### config.mk
export PLATFORM = asap7
export DESIGN_NAME = systemizer_mem
export DESIGN_NICKNAME = d
export VERILOG_FILES = /design/src/rtl/systemizer_pkg.sv /design/src/rtl/systemizer_ram.sv /design/src/rtl/systemizer_mem.sv
export SDC_FILE = /design/constraint.sdc
export NUM_CORES = 1
export LEC_CHECK = 0
export BUFFER_PORTS_ARGS = -buffer_cell BUFx4_ASAP7_75t_R
export CAP_MARGIN = 20
export CORE_MARGIN = 3
export CORE_UTILIZATION = 60
export CORNER = BC
export CTS_BUF_LIST = BUFx4_ASAP7_75t_R BUFx8_ASAP7_75t_R
export DETAILED_ROUTE_END_ITERATION = 8
export PLACE_DENSITY = 0.79
export SYNTH_ARGS = -nofsm -noshare
export SYNTH_HDL_FRONTEND = slang
export SYNTH_SLANG_ARGS = --single-unit
### constraint.sdc
# times in ps, capacitances in fF
create_clock -name clk -period 300 [get_ports clk]
set_input_delay 60 -clock clk [delete_from_list [all_inputs] [get_ports clk]]
set_output_delay 60 -clock clk [all_outputs]
set_load 2 [all_outputs]
### src/rtl/systemizer_pkg.sv
// systemizer_pkg: shared types and constants for the systemizer matrix memory.
//   mem_state_t  - memory-side sequencer states
//   Def*         - default word width, depth and address width
//   even_parity  - even-parity bit of a (zero-extended) word
package systemizer_pkg;

  localparam int unsigned DefDataW = 4;
  localparam int unsigned DefDepth = 20;
  localparam int unsigned DefAddrW = 5;

  typedef enum logic [1:0] {
    IDLE   = 2'd0,
    LOAD   = 2'd1,
    RUN    = 2'd2,
    UNLOAD = 2'd3
  } mem_state_t;

  // Callers zero-extend narrower words; zeros do not change the parity.
  function automatic logic even_parity(input logic [31:0] data);
    return ^data;
  endfunction

endpackage

### src/rtl/systemizer_ram.sv
// systemizer_ram: single-clock word RAM, one write port and one synchronous read port.
//   clk         - clock
//   we/waddr    - write strobe / address, wdata - write word
//   re/raddr    - read enable / address; rdata updates on the edge after re, holds otherwise
// Reads of the address being written in the same cycle return the new word (write-first).
// Contents are not reset.
module systemizer_ram #(
  parameter int unsigned WIDTH  = 4,
  parameter int unsigned DEPTH  = 20,
  parameter int unsigned ADDR_W = 5
) (
  input  logic              clk,
  input  logic              we,
  input  logic [ADDR_W-1:0] waddr,
  input  logic [WIDTH-1:0]  wdata,
  input  logic              re,
  input  logic [ADDR_W-1:0] raddr,
  output logic [WIDTH-1:0]  rdata
);

  logic [WIDTH-1:0] mem_q [DEPTH];
  logic [WIDTH-1:0] rdata_q;

  always_ff @(posedge clk) begin
    if (we) begin
      mem_q[waddr] <= wdata;
    end
    if (re) begin
      rdata_q <= (we && (waddr == raddr)) ? wdata : mem_q[raddr];
    end
  end

  assign rdata = rdata_q;

endmodule

### src/rtl/systemizer_mem.sv
// systemizer_mem: responder memory for the systemizer plus host load/run/unload sequencer.
//   clk, rst                        - clock, asynchronous active-high reset
//   rd_en/rd_addr -> data_out       - engine read, one-cycle latency, holds when idle
//   wr_en/wr_addr/data_in           - engine write
//   eng_start / eng_done            - engine start pulse out, done pulse in
//   host_load/host_wdata/host_wvalid- stream DEPTH words into RAM
//   host_run                        - start the engine
//   host_unload/host_rdata/host_rvalid/host_rready - stream RAM out, valid/ready
//   busy                            - sequencer not IDLE
//   acc_err                         - sticky: illegal engine access
//   par_err                         - sticky parity error (0 unless SYSTEMIZER_MEM_PARITY_EN)
// Optional build macro: SYSTEMIZER_MEM_PARITY_EN adds a stored even-parity bit per word.
module systemizer_mem
  import systemizer_pkg::*;
#(
  parameter int unsigned DATA_W = DefDataW,
  parameter int unsigned DEPTH  = DefDepth,
  parameter int unsigned ADDR_W = DefAddrW
) (
  input  logic              clk,
  input  logic              rst,
  input  logic              rd_en,
  input  logic [ADDR_W-1:0] rd_addr,
  output logic [DATA_W-1:0] data_out,
  input  logic              wr_en,
  input  logic [ADDR_W-1:0] wr_addr,
  input  logic [DATA_W-1:0] data_in,
  output logic              eng_start,
  input  logic              eng_done,
  input  logic              host_load,
  input  logic [DATA_W-1:0] host_wdata,
  input  logic              host_wvalid,
  input  logic              host_run,
  input  logic              host_unload,
  output logic [DATA_W-1:0] host_rdata,
  output logic              host_rvalid,
  input  logic              host_rready,
  output logic              busy,
  output logic              acc_err,
  output logic              par_err
);

  // One extra bit so the counter can hold DEPTH itself ("all words issued").
  localparam int unsigned CntW = ADDR_W + 1;
  localparam logic [CntW-1:0] DepthC = CntW'(DEPTH);
  localparam logic [CntW-1:0] LastC  = CntW'(DEPTH - 1);
`ifdef SYSTEMIZER_MEM_PARITY_EN
  localparam int unsigned WordW = DATA_W + 1;
`else
  localparam int unsigned WordW = DATA_W;
`endif

  mem_state_t        state_q, state_d;
  logic [CntW-1:0]   cnt_q, cnt_d;
  logic              eng_start_q, eng_start_d;
  logic              acc_err_q, acc_err_d;
  logic [DATA_W-1:0] data_hold_q, data_hold_d;
  logic              eng_rd_q, eng_rd_d;     // in-range engine read landed in RAM output
  logic              eng_oor_q, eng_oor_d;   // out-of-range engine read: present zero
  logic              inflight_q, inflight_d; // unload read landed in RAM output
  logic              out_valid_q, out_valid_d;
  logic [DATA_W-1:0] out_data_q, out_data_d;
  logic              skid_valid_q, skid_valid_d;
  logic [DATA_W-1:0] skid_data_q, skid_data_d;

  logic              ram_we, ram_re;
  logic [ADDR_W-1:0] ram_waddr, ram_raddr;
  logic [DATA_W-1:0] wr_word;
  logic [WordW-1:0]  ram_wdata, ram_rdata;
  logic [DATA_W-1:0] ram_word;

  logic       rd_in, wr_in, pop, issue, unload_last;
  logic [1:0] occ_next;

  assign rd_in    = ({1'b0, rd_addr} < DepthC);
  assign wr_in    = ({1'b0, wr_addr} < DepthC);
  assign ram_word = ram_rdata[DATA_W-1:0];

  // Unload buffer: output register + skid register + one read in flight.
  // A read is issued only if its word is guaranteed a slot, which sustains one word per
  // cycle under steady ready and never overruns under backpressure.
  assign pop         = out_valid_q & host_rready;
  assign occ_next    = 2'(out_valid_q) + 2'(skid_valid_q) + 2'(inflight_q) - 2'(pop);
  assign issue       = (state_q == UNLOAD) && (cnt_q < DepthC) && (occ_next < 2'd2);
  assign unload_last = pop && (cnt_q == DepthC) && !skid_valid_q && !inflight_q;

  // RAM port ownership by state.
  always_comb begin
    ram_we    = 1'b0;
    ram_waddr = '0;
    wr_word   = '0;
    ram_re    = 1'b0;
    ram_raddr = '0;
    case (state_q)
      LOAD: begin
        ram_we    = host_wvalid;
        ram_waddr = cnt_q[ADDR_W-1:0];
        wr_word   = host_wdata;
      end
      RUN: begin
        ram_we    = wr_en & wr_in;
        ram_waddr = wr_addr;
        wr_word   = data_in;
        ram_re    = rd_en & rd_in;
        ram_raddr = rd_addr;
      end
      UNLOAD: begin
        ram_re    = issue;
        ram_raddr = cnt_q[ADDR_W-1:0];
      end
      default: ;
    endcase
  end

`ifdef SYSTEMIZER_MEM_PARITY_EN
  assign ram_wdata = {even_parity(32'(wr_word)), wr_word};
`else
  assign ram_wdata = wr_word;
`endif

  systemizer_ram #(
    .WIDTH  (WordW),
    .DEPTH  (DEPTH),
    .ADDR_W (ADDR_W)
  ) u_ram (
    .clk   (clk),
    .we    (ram_we),
    .waddr (ram_waddr),
    .wdata (ram_wdata),
    .re    (ram_re),
    .raddr (ram_raddr),
    .rdata (ram_rdata)
  );

  // data_out is the fresh RAM word after an engine read, zero after an out-of-range read,
  // otherwise the held previous value (the RAM output is shared with unload).
  always_comb begin
    if (eng_rd_q) begin
      data_out = ram_word;
    end else if (eng_oor_q) begin
      data_out = '0;
    end else begin
      data_out = data_hold_q;
    end
  end

  always_comb begin
    state_d      = state_q;
    cnt_d        = cnt_q;
    eng_start_d  = 1'b0;
    acc_err_d    = acc_err_q;
    data_hold_d  = data_out;
    eng_rd_d     = (state_q == RUN) & rd_en & rd_in;
    eng_oor_d    = rd_en & ~rd_in;
    inflight_d   = issue;
    out_valid_d  = out_valid_q;
    out_data_d   = out_data_q;
    skid_valid_d = skid_valid_q;
    skid_data_d  = skid_data_q;

    if (((rd_en | wr_en) && (state_q != RUN)) || (rd_en && !rd_in) || (wr_en && !wr_in)) begin
      acc_err_d = 1'b1;
    end

    if (!out_valid_q || pop) begin
      if (skid_valid_q) begin
        out_valid_d  = 1'b1;
        out_data_d   = skid_data_q;
        skid_valid_d = inflight_q;
        skid_data_d  = inflight_q ? ram_word : skid_data_q;
      end else begin
        out_valid_d  = inflight_q;
        out_data_d   = inflight_q ? ram_word : out_data_q;
        skid_valid_d = 1'b0;
      end
    end else if (inflight_q) begin
      skid_valid_d = 1'b1;
      skid_data_d  = ram_word;
    end

    case (state_q)
      IDLE: begin
        if (host_load) begin
          state_d = LOAD;
          cnt_d   = '0;
        end else if (host_run) begin
          state_d     = RUN;
          eng_start_d = 1'b1;
        end else if (host_unload) begin
          state_d = UNLOAD;
          cnt_d   = '0;
        end
      end
      LOAD: begin
        if (host_wvalid) begin
          if (cnt_q == LastC) begin
            state_d = IDLE;
            cnt_d   = '0;
          end else begin
            cnt_d = cnt_q + CntW'(1);
          end
        end
      end
      RUN: begin
        if (eng_done) begin
          state_d = IDLE;
        end
      end
      UNLOAD: begin
        if (issue) begin
          cnt_d = cnt_q + CntW'(1);
        end
        if (unload_last) begin
          state_d = IDLE;
          cnt_d   = '0;
        end
      end
      default: state_d = IDLE;
    endcase
  end

  always_ff @(posedge clk or posedge rst) begin
    if (rst) begin
      state_q      <= IDLE;
      cnt_q        <= '0;
      eng_start_q  <= 1'b0;
      acc_err_q    <= 1'b0;
      data_hold_q  <= '0;
      eng_rd_q     <= 1'b0;
      eng_oor_q    <= 1'b0;
      inflight_q   <= 1'b0;
      out_valid_q  <= 1'b0;
      out_data_q   <= '0;
      skid_valid_q <= 1'b0;
      skid_data_q  <= '0;
    end else begin
      state_q      <= state_d;
      cnt_q        <= cnt_d;
      eng_start_q  <= eng_start_d;
      acc_err_q    <= acc_err_d;
      data_hold_q  <= data_hold_d;
      eng_rd_q     <= eng_rd_d;
      eng_oor_q    <= eng_oor_d;
      inflight_q   <= inflight_d;
      out_valid_q  <= out_valid_d;
      out_data_q   <= out_data_d;
      skid_valid_q <= skid_valid_d;
      skid_data_q  <= skid_data_d;
    end
  end

`ifdef SYSTEMIZER_MEM_PARITY_EN
  logic par_err_q, par_err_d;

  // Stored word including its parity bit must have even overall parity.
  always_comb begin
    par_err_d = par_err_q;
    if ((eng_rd_q || inflight_q) && even_parity(32'(ram_rdata))) begin
      par_err_d = 1'b1;
    end
  end

  always_ff @(posedge clk or posedge rst) begin
    if (rst) begin
      par_err_q <= 1'b0;
    end else begin
      par_err_q <= par_err_d;
    end
  end

  assign par_err = par_err_q;
`else
  assign par_err = 1'b0;
`endif

  assign eng_start   = eng_start_q;
  assign busy        = (state_q != IDLE);
  assign acc_err     = acc_err_q;
  assign host_rvalid = out_valid_q;
  assign host_rdata  = out_data_q;

endmodule

==> results of run 1 <==
worst min path at each step:
stage / startpoint / slack, ps / to
2_1_floorplan: u_ram.rdata[0] / 40 / data_hold_q[0]
3_3_place_gp: u_ram.rdata[1] / 42 / data_hold_q[1]
3_5_place_dp: u_ram.rdata[3] / 42 / data_hold_q[3]
4_1_cts: host_run / 24 / eng_start
5_1_grt: host_run / 23 / eng_start
6_report: host_run / 25 / eng_start
power breakdown:
part | switching (W) | internal [W]
combinational | 0.000753 | 0.000768
clock | 0.000205 | 0.000105
sequential | 0.000179 | 0.000938
total | 0.00114 | 0.00181
per-layer routing:
metal  wire, microns  part of all wire  global-route usage
M7                 0                 0                   0
M6                 0                 0                   0
M5                56             0.032             0.01720
M4               157             0.091             0.01798
M3               832              0.48              0.1268
M2               688              0.40              0.1530
cell families after synthesis:
| logic type | share of synthesized area |
|---|---|
| AOI/OAI and AO/OA | 0.2856 |
| and+or+nand+nor | 0.2385 |
| DFF | 0.4093 |
| buffers and inverters | 0.04880 |
| xor gates and xnor gates | 0.01529 |
| other | 0.001031 |
| adders and majority gates | 0.001546 |
layout by cell type (no fill, tap or decap), types with 2 or more instances in the layout:
master       instances
BUFx4               48
AOI21x1             10
NOR2x2               2
INVx1               32
AND2x4               2
TIEHIx1             27
OA211x2             11
INVx6                2
NOR2x1               5
OAI21x1             11
AND5x2               2
AND5x1               2
OA21x2              99
AOI211x1             4
DFFHQNx1            84
AO21x1              59
AND2x2              51
OR2x2                6
AO32x1               6
XNOR2x2              7
AOI22x1             12
OR3x1               17
NAND2x1            117
OR4x1                2
INVx2                2
BUFx3               10
AO22x1               7
AND3x1              12
OAI22x1              8
DFFASRHQNx1         27
sequential cells by signal (all words and copies together) (netlist names):
name and flops:
u_ram.mem_q 80, cnt_q 6, data_hold_q 4, host_rdata 4, skid_data_q 4, u_ram.rdata 4
state_q 2, acc_err 1, eng_oor_q 1, eng_rd_q 1, eng_start 1, host_rvalid 1
inflight_q 1, skid_valid_q 1
final cells by class:
type	instances	area share
Sequential cell	111	0.3746
Tap cell	86	0.02705
Tie cell	28	0.01321
Multi-Input combinational cell	456	0.4950
Clock buffer	10	0.01179
Clock inverter	6	0.008649
Timing Repair Buffer	50	0.05394
Inverter	33	0.01573
per-stage QoR:
| stage | cells | utilization | setup WS [ps] |
|---|---|---|---|
| 2_1_floorplan | 658 | - | 73.71 |
| 6_report | 780 | 0.6753 | 35.53 |
| 5_1_grt | 780 | 0.6753 | 29.69 |
| 4_1_cts | 780 | 0.6753 | 36.57 |
| 3_5_place_dp | 764 | 0.6615 | 40.63 |
| 3_3_place_gp | 764 | 0.6615 | 43.51 |
==> summary.txt, run 1 <==
Run status
  – Outcome: completed

Final layout
  – Post-layout nets: 717
  – Share of layout cells above drive strength 1: 0.3602
  – Antenna Cells: 0
  – Final instance area: 92.71 sq um
  – Multi-input logic area: 45.90 sq um
  – Register area: 34.73 sq um
  – Area delta synth->final: 9.261%
  – Filler Cells Inserted: 702

Routing
  – Starting DRT DRC Count: 160
  – DR pass1 iterations: 3
  – DR vias: 5816
  – Avg WL per Cell: 2.223 microns
  – Routed WL: 1734 microns
  – Antenna Nets Post-Route: 0
  – DRC: 0
  – Vias per std cell: 7.456

CTS
  – Clock Root Buffer: BUFx4
  – Setup bufs post-CTS: 0
  – CTS sink count: 111
  – Cts-stage hold buffer count: 0
  – CTS resizes: 0
  – Num CTS Buffers: 9
  – H-tree levels: 3
  – Deepest clock path buffer count: 2
  – CTS tree: built
  – Worst-path clk slew: 24 ps
  – Worst-Skew Late Latency: 53 ps

Synthesis
  – Gate Count Post-Synth: 632
  – Seq/Total Area, Yosys: 0.4093
  – Ys flop type: DFFHQNx1
  – Cell Area, Synth: 84.86 sq um
  – Avg Inst Size Synth: 0.1343 sq um
  – Share of the synthesized area in the top cell type: 0.2887
  – Post-synth ARST share: 0.2432
  – Flops & latches, synth: 111
  – Most frequent cell after synthesis: NAND2x1
  – Cell taking the most area after synthesis: DFFHQNx1
  – Commonest cells post-synth: 117 x NAND2x1, 99 x OA21x2, 84 x DFFHQNx1
  – Synth Warn #: 1
  – Cell variety after synth: 35
  – Largest cells by area after synthesis: DFFHQNx1 29%, NAND2x1 12%, DFFASRHQNx1 12%

Run
  – Max_cap viols: 0

Setup path
  – Slowest cell on crit path: DFFASRHQNx1
  – Worst setup SP type: flip-flop
  – Crit path to: busy
  – Max incr delay on CP: 70 ps
  – Setup slack, reg-to-reg: 38 ps
  – Reg2Reg Launch Point: state_q[1]
  – Crit path launch: state_q[1]
  – Critical path required time: 240 ps
  – Buf+Inv Stages, Crit Path: 2
  – CP delay by family, top: flip-flops
  – Setup crit end kind: output pin
  – Setup CP Type: flip-flop to output pin
  – Worst-path fanout max: 13
  – Worst path cell trace: BUFx3, NAND2x1, BUFx4
  – Critical Path AT: 204 ps
  – Reg2reg path depth: 7
  – RR Endpoint: u_ram.mem_q[15][2]
  – Stages on worst setup path: 3

Floorplanning
  – Row count: 43
  – Initial Util: 0.6180
  – Num ports: 41
  – Die Height: 17.89 microns
  – Total Die Area: 320.1 sq um
  – Die X: 17.89 microns
  – Core ar.: 137.3 sq um

Pwr
  – Overall Power: 0.002948 W
  – Max IR drop VDD: 10.85 mV
  – PD cells: 31800 nW/um^2
  – Pleak: 57.29 nW

Timing
  – Min Hold Slack: 24.88 ps
  – RSZ-0062 raised after global routing: no
  – Slew Viols, Final: 0
  – Slew @ Worst Pin: 165.2 ps
  – Tcrit/Tclk final: 0.8816
  – Final Setup Violations: 0
  – Fmax: 3781 MHz
  – Setup TNS: 0 ps
  – Final min period: 264.5 ps
  – Slew margin rel.: 0.4838
  – Worst Skew: 4.852 ps
  – Final Hold Fails: 0

GRT
  – Pin count of the biggest net entering global routing: 33
  – Overall overflow remaining after global route: 0
  – First-pass GRT wire length: 2743 microns
  – Vias in the first global route: 5332
  – GRT Total Usage: 0.06502

Placed design
  – DP Area: 90.82 sq um
  – HPWL Detailed: 1268 microns
  – Port Buffers: 39
  – Gp weighted congestion: 0.5732

Hold path
  – Min-Delay Path Depth: 2
  – Hold crit path type: primary input to flip-flop
Note: power is estimated with default switching activity, not from simulation.
==> inputs of run 2 (changes only) <==
- CORE_UTILIZATION: 60 -> 50
- PLACE_DENSITY: 0.79 -> 0.68
- SKIP_CTS_REPAIR_TIMING: unset -> 1
==> summary.txt, run 2 (same netlist as run 1, synthesis figures left out) <==
Run status
  – Outcome: completed

Placed design
  – Gp weighted congestion: 0.5613 (-2.1%)
  – Port Buffers: 39 (unchanged)
  – DP Area: 91.17 sq um (+0.39%)
  – HPWL Detailed: 1260 microns (-0.61%)
  – Dpl ws: 41.82 ps (+1.191 ps)

Final layout
  – Largest Register: u_ram.mem_q
  – Max reg flops: 80 (unchanged)
  – Biggest regs: u_ram.mem_q: 80 flops, cnt_q: 6 flops
  – Post-layout nets: 717 (unchanged)
  – Share of layout cells above drive strength 1: 0.3602 (unchanged)
  – Area delta synth->final: 10.07%
  – Commonest non-fill, non-tap cell in the layout: NAND2x1
  – Final instance area: 93.40 sq um (+0.74%)
  – Commonest cells after routing, fill and taps aside: 117 x NAND2x1, 99 x OA21x2, 84 x DFFHQNx1
  – Antenna Cells: 0 (unchanged)

Floorplanning
  – Core ar.: 164.5 sq um (+20%)
  – Total Die Area: 362.0 sq um (+13%)
  – Initial Util: 0.5160 (-0.1021)
  – Row count: 47 (+9.3%)
  – Die X: 19.03 microns (+6.3%)
  – Die Height: 19.03 microns (+6.3%)
  – Num ports: 41 (unchanged)

CTS
  – Worst-path clk slew: 25 ps (about the same)
  – Worst-Skew Late Latency: 53 ps (about the same)
  – Num CTS Buffers: 9 (unchanged)
  – H-tree levels: 3 (unchanged)
  – Deepest clock path buffer count: 2 (unchanged)
  – CTS sink count: 111 (unchanged)
  – Clock Root Buffer: BUFx4
  – CTS tree: built

Timing
  – Final Hold Fails: 0 (unchanged)
  – Worst Skew: 5.642 ps (+0.7893 ps)
  – Final min period: 262.0 ps (-2.419 ps)
  – Slew margin rel.: 0.4867 (+0.002900)
  – Post-route setup slack: 37.95 ps (+2.419 ps)
  – Setup TNS: 0 ps (unchanged)
  – RSZ-0062 raised after global routing: no
  – Fmax: 3816 MHz (+0.92%)
  – Slew Viols, Final: 0 (unchanged)
  – Slew @ Worst Pin: 164.3 ps (-0.9278 ps)
  – Tcrit/Tclk final: 0.8735 (-0.008065)
  – Final Setup Violations: 0 (unchanged)

Routing
  – Routed WL: 1767 microns (+1.9%)
  – M3 wire len: 836 microns (+0.48%)
  – DRC: 0 (unchanged)
  – Antenna Nets Post-Route: 0 (unchanged)
  – DR vias: 5765 (-0.88%)
  – Wl on M2: 747 microns (+8.6%)
  – DR pass1 iterations: 4 (+1)
  – Starting DRT DRC Count: 146 (-8.8%)
  – Vias per std cell: 7.316 (-1.9%)
  – Avg WL per Cell: 2.242 microns (+0.87%)
  – M4 WL: 125 microns (-20%)

Pwr
  – Logic gate share of total power: 0.523 (+0.007)
  – PD cells: 31590 nW/um^2 (-0.66%)
  – Overall Power: 0.002950 W (about the same)
  – Share of power burned in registers: 0.373 (-0.006)
  – Max IR drop VDD: 6.447 mV (-41%)
  – Sw Share: 0.3870 (+0.001097)
  – Int Pwr: 0.001809 W (-0.11%)
  – Clock share of power: 0.104 (about the same)
  – Sw power: 0.001142 W (+0.36%)
  – Pleak: 57.39 nW (+0.17%)

GRT
  – Overall overflow remaining after global route: 0 (unchanged)
  – Vias in the first global route: 5277 (-1.0%)
  – Pin count of the biggest net entering global routing: 33 (unchanged)
  – GRT Total Usage: 0.05853 (-0.006483)
  – First-pass GRT wire length: 2761 microns (+0.66%)

Setup path
  – Critical path required time: 342 ps (+102 ps)
  – Setup crit end kind: flip-flop
  – Setup CP Type: flip-flop to flip-flop
  – Worst-path fanout max: 21 (+8)
  – Critical Path AT: 304 ps (+100 ps)
  – Worst setup SP type: flip-flop

Hold path
  – Hold crit path type: primary input to flip-flop

Run
  – Max_cap viols: 0 (unchanged)
-- run 2: cell count changes in the layout (fill, tap and decap cells not counted), sizes merged --
cell     change
INV          -2
CKINVDC      +2
-- run 2: power by group through the flow --
| stage | Sequential [W] | Clock, W | Combinational, W |
|---|---|---|---|
| 5_1_grt | 0.00111 | 0.000325 | 0.00161 |
| 6_report | 0.00110 | 0.000306 | 0.00154 |
| 4_1_cts | 0.00110 | 0.000311 | 0.00154 |
| 2_1_floorplan | 0.00110 | 0 | 0.00137 |
| 3_5_place_dp | 0.00112 | 0 | 0.00154 |
| 3_3_place_gp | 0.00112 | 0 | 0.00153 |
-- run 2: final timing paths --
kind	end	startpoint	depth (start not counted)	slack, ps
min in group asynchronous	cnt_q[5]	rst	2	51
worst max-delay path	u_ram.rdata[1]	state_q[0]	9	38
max in group asynchronous	data_hold_q[1]	rst	2	220
worst max register to register	u_ram.rdata[1]	state_q[0]	9	38
worst min-delay path	eng_start	host_run	2	25
worst min register to register	data_hold_q[1]	u_ram.rdata[1]	1	37
-- run 2: per-layer routing --
layer,vias up,share of wire,GRT usage
M7,-,0,0
M6,0,0,0
M5,0,0.033,0.01675
M4,31,0.071,0.01294
M3,295,0.47,0.1143
M2,3193,0.42,0.1393
M1,2246,-,-
-- run 2: final cells by class --
type	instances	area, sq um
clock buffer	10	1.021
clock inverter	6	1.210
fill	845	71.06
inverter	33	1.458
multi-input combinational	456	45.90
sequential	111	34.73
tap	94	2.741
tie	28	1.225
timing repair buffer	50	5.118
-- run 2: worst max-delay path: stages, from the launching register on --
cell,delay [ps]
DFFASRHQNx1,46
BUFx6f,23
OR2x2,24
AO21x1,43
BUFx3,36
NAND2x1,10
OA211x2,21
AOI211x1,8
OR3x1,25
OAI21x1,9
-- run 2: metrics by stage --
stage	hold WS, ps	util	instances
detailed placement	39.42	0.5543	772
global route	22.09	0.5679	788
global placement	39.75	0.5543	772
CTS	23.51	0.5679	788
finish	24.99	0.5679	788
floorplan	40.45	-	658
==> inputs of run 3 (changes only) <==
- CORE_ASPECT_RATIO: unset -> 0.9
==> summary.txt, run 3 (same netlist as run 1, synthesis figures left out) <==
Timing
  – Slew Viols, Final: 0 (unchanged)
  – Slew margin rel.: 0.4634 (-0.02326)
  – Fmax: 3692 MHz (-3.3%)
  – Min Hold Slack: 24.80 ps (-0.1897 ps)
  – Slew @ Worst Pin: 171.7 ps (+7.443 ps)
  – Tcrit/Tclk final: 0.9029 (+0.02945)
  – Final min period: 270.9 ps (+8.834 ps)
  – RSZ-0062 raised after global routing: no
  – Setup TNS: 0 ps (unchanged)
  – Final Setup Violations: 0 (unchanged)
  – Final Hold Fails: 0 (unchanged)
  – Worst Skew: 4.324 ps (-1.318 ps)

Final layout
  – Area delta synth->final: 9.450%
  – Biggest regs: u_ram.mem_q: 80 flops, cnt_q: 6 flops
  – Antenna Cells: 0 (unchanged)
  – Max reg flops: 80 (unchanged)
  – Commonest cells after routing, fill and taps aside: 117 x NAND2x1, 99 x OA21x2, 84 x DFFHQNx1
  – Largest Register: u_ram.mem_q
  – Commonest non-fill, non-tap cell in the layout: NAND2x1
  – Post-layout nets: 718 (+0.14%)
  – Finished Layout Cells: 783 (-0.63%)
  – Final instance area: 92.87 sq um (-0.56%)
  – Layout Utilization: 0.5722 (+0.004316)
  – Share of layout cells above drive strength 1: 0.3612 (+0.0009205)

Hold path
  – Min-Delay Path Depth: 2 (unchanged)
  – Hold crit path type: primary input to flip-flop
  – Hold endpoint: eng_start
  – Beginning of the worst hold path: host_run

Floorplanning
  – Num ports: 41 (unchanged)
  – Initial Util: 0.5228 (+0.006857)
  – Core ar.: 162.3 sq um (-1.3%)
  – Die X: 19.73 microns (+3.7%)
  – Die Height: 18.36 microns (-3.5%)
  – Total Die Area: 362.3 sq um (about the same)
  – Row count: 44 (-6.4%)

Routing
  – M3 wire len: 822 microns (-1.7%)
  – Starting DRT DRC Count: 133 (-8.9%)
  – Vias per std cell: 7.359 (+0.59%)
  – Antenna Nets Post-Route: 0 (unchanged)
  – Routed WL: 1759 microns (-0.45%)
  – Wl on M2: 718 microns (-3.9%)
  – DR vias: 5762 (-0.052%)
  – Avg WL per Cell: 2.246 microns (+0.18%)
  – DRC: 0 (unchanged)
  – M4 WL: 170 microns (+36%)
  – DR pass1 iterations: 4 (unchanged)

Setup path
  – Worst setup SP type: flip-flop
  – CP delay by family, top: simple AND/OR/NAND/NOR gates
  – Worst path cell trace: INVx2, AND2x4, AO32x1, AND3x1, NAND2x1, NAND2x1, OA21x2
  – Reg2Reg Launch Point: state_q[1]
  – Slowest cell on crit path: DFFASRHQNx1
  – Setup slack, reg-to-reg: 29 ps (-9 ps)
  – CP most frequent cell: NAND2x1
  – Setup crit end kind: flip-flop
  – Reg2reg path depth: 7 (-2)
  – Setup CP Type: flip-flop to flip-flop
  – RR Endpoint: u_ram.mem_q[15][3]
  – Max incr delay on CP: 61 ps (+15 ps)
  – Critical Path AT: 315 ps (+11 ps)
  – Critical path required time: 344 ps (+2 ps)
  – Buf+Inv Stages, Crit Path: 1 (-1)
  – Worst-path fanout max: 13 (-38%)
  – Crit path launch: state_q[1]

Placed design
  – HPWL Detailed: 1287 microns (+2.1%)
  – Dpl cells: 767 (-0.65%)
  – Port Buffers: 39 (unchanged)
  – DP Area: 90.96 sq um (-0.22%)
  – Gp weighted congestion: 0.5475 (-2.5%)

CTS
  – Worst-path clk slew: 26 ps (about the same)
  – CTS tree: built
  – Clock Root Buffer: BUFx4
  – H-tree levels: 3 (unchanged)
  – Worst-Skew Late Latency: 52 ps (about the same)
  – CTS sink count: 111 (unchanged)
  – Num CTS Buffers: 9 (unchanged)
  – Deepest clock path buffer count: 2 (unchanged)

Pwr
  – Sw Share: 0.3864 (-0.0005659)
  – Sw power: 0.001142 W (about the same)
  – Int Pwr: 0.001813 W (+0.26%)
  – Share of power burned in registers: 0.374 (about the same)
  – PD cells: 31820 nW/um^2 (+0.73%)
  – Logic gate share of total power: 0.520 (-0.003)
  – Max IR drop VDD: 7.268 mV (+13%)
  – Clock share of power: 0.106 (+0.002)
  – Pleak: 57.44 nW (about the same)

GRT
  – Busiest grt layer: M2
  – Pin count of the biggest net entering global routing: 33 (unchanged)
  – First-pass GRT wire length: 2709 microns (-1.9%)
  – Overall overflow remaining after global route: 0 (unchanged)
  – Vias in the first global route: 5146 (-2.5%)
  – M4 Use GR: 0.02453 (+0.01160)
  – M2 usage: 0.1340 (-0.005364)
  – GRT Total Usage: 0.05815 (-0.0003865)
  – M3 Use GR: 0.1098 (-0.004482)

Run status
  – Outcome: completed

Run
  – Max_cap viols: 0 (unchanged)
==> run 3: layout make-up <==
cell class                      count  area, sq um
Fill cell                         901        69.43
Multi-Input combinational cell    456        45.90
Sequential cell                   111        34.73
Timing Repair Buffer               51        5.088
Tap cell                           88        2.566
Inverter                           33        1.458
Tie cell                           28        1.225
Clock buffer                       10        1.094
Clock inverter                      6       0.8165
==> run 3: stage by stage <==
step | power, W | worst slack (ps)
after CTS | 0.002964 | 31.77
after global routing | 0.003050 | 23.55
final | 0.002955 | 29.12
after floorplan | 0.002478 | 73.71
after detailed placement | 0.002663 | 32.23
after global placement | 0.002654 | 37.80
==> run 3: worst max-delay path by stage <==
stage | to | slack [ps] | cells past startpoint
after floorplan | u_ram.rdata[2] | 74 | 8
after global placement | u_ram.mem_q[15][2] | 38 | 7
after detailed placement | u_ram.mem_q[15][3] | 32 | 7
after CTS | u_ram.mem_q[15][3] | 32 | 7
after global routing | u_ram.mem_q[11][2] | 24 | 6
final | u_ram.mem_q[15][3] | 29 | 7
==> run 3: worst reg2reg max path, stage by stage, from the launching register on <==
cell and delay, ps:
DFFASRHQNx1 61, INVx2 29, AND2x4 26, AO32x1 29
AND3x1 48, NAND2x1 38, NAND2x1 16, OA21x2 17
==> run 3: layer usage <==
metal,vias up,part of all wire
M5,0,0.027
M1,2247,-
M4,39,0.097
M3,266,0.47
M6,0,0
M7,-,0
M2,3210,0.41
==> run 3: power groups by stage <==
stage | clock [W] | combinational [W] | sequential [W]
3_5_place_dp | 0 | 0.00153 | 0.00113
3_3_place_gp | 0 | 0.00152 | 0.00113
5_1_grt | 0.000333 | 0.00160 | 0.00112
6_report | 0.000314 | 0.00154 | 0.00111
4_1_cts | 0.000320 | 0.00154 | 0.00111
2_1_floorplan | 0 | 0.00137 | 0.00110
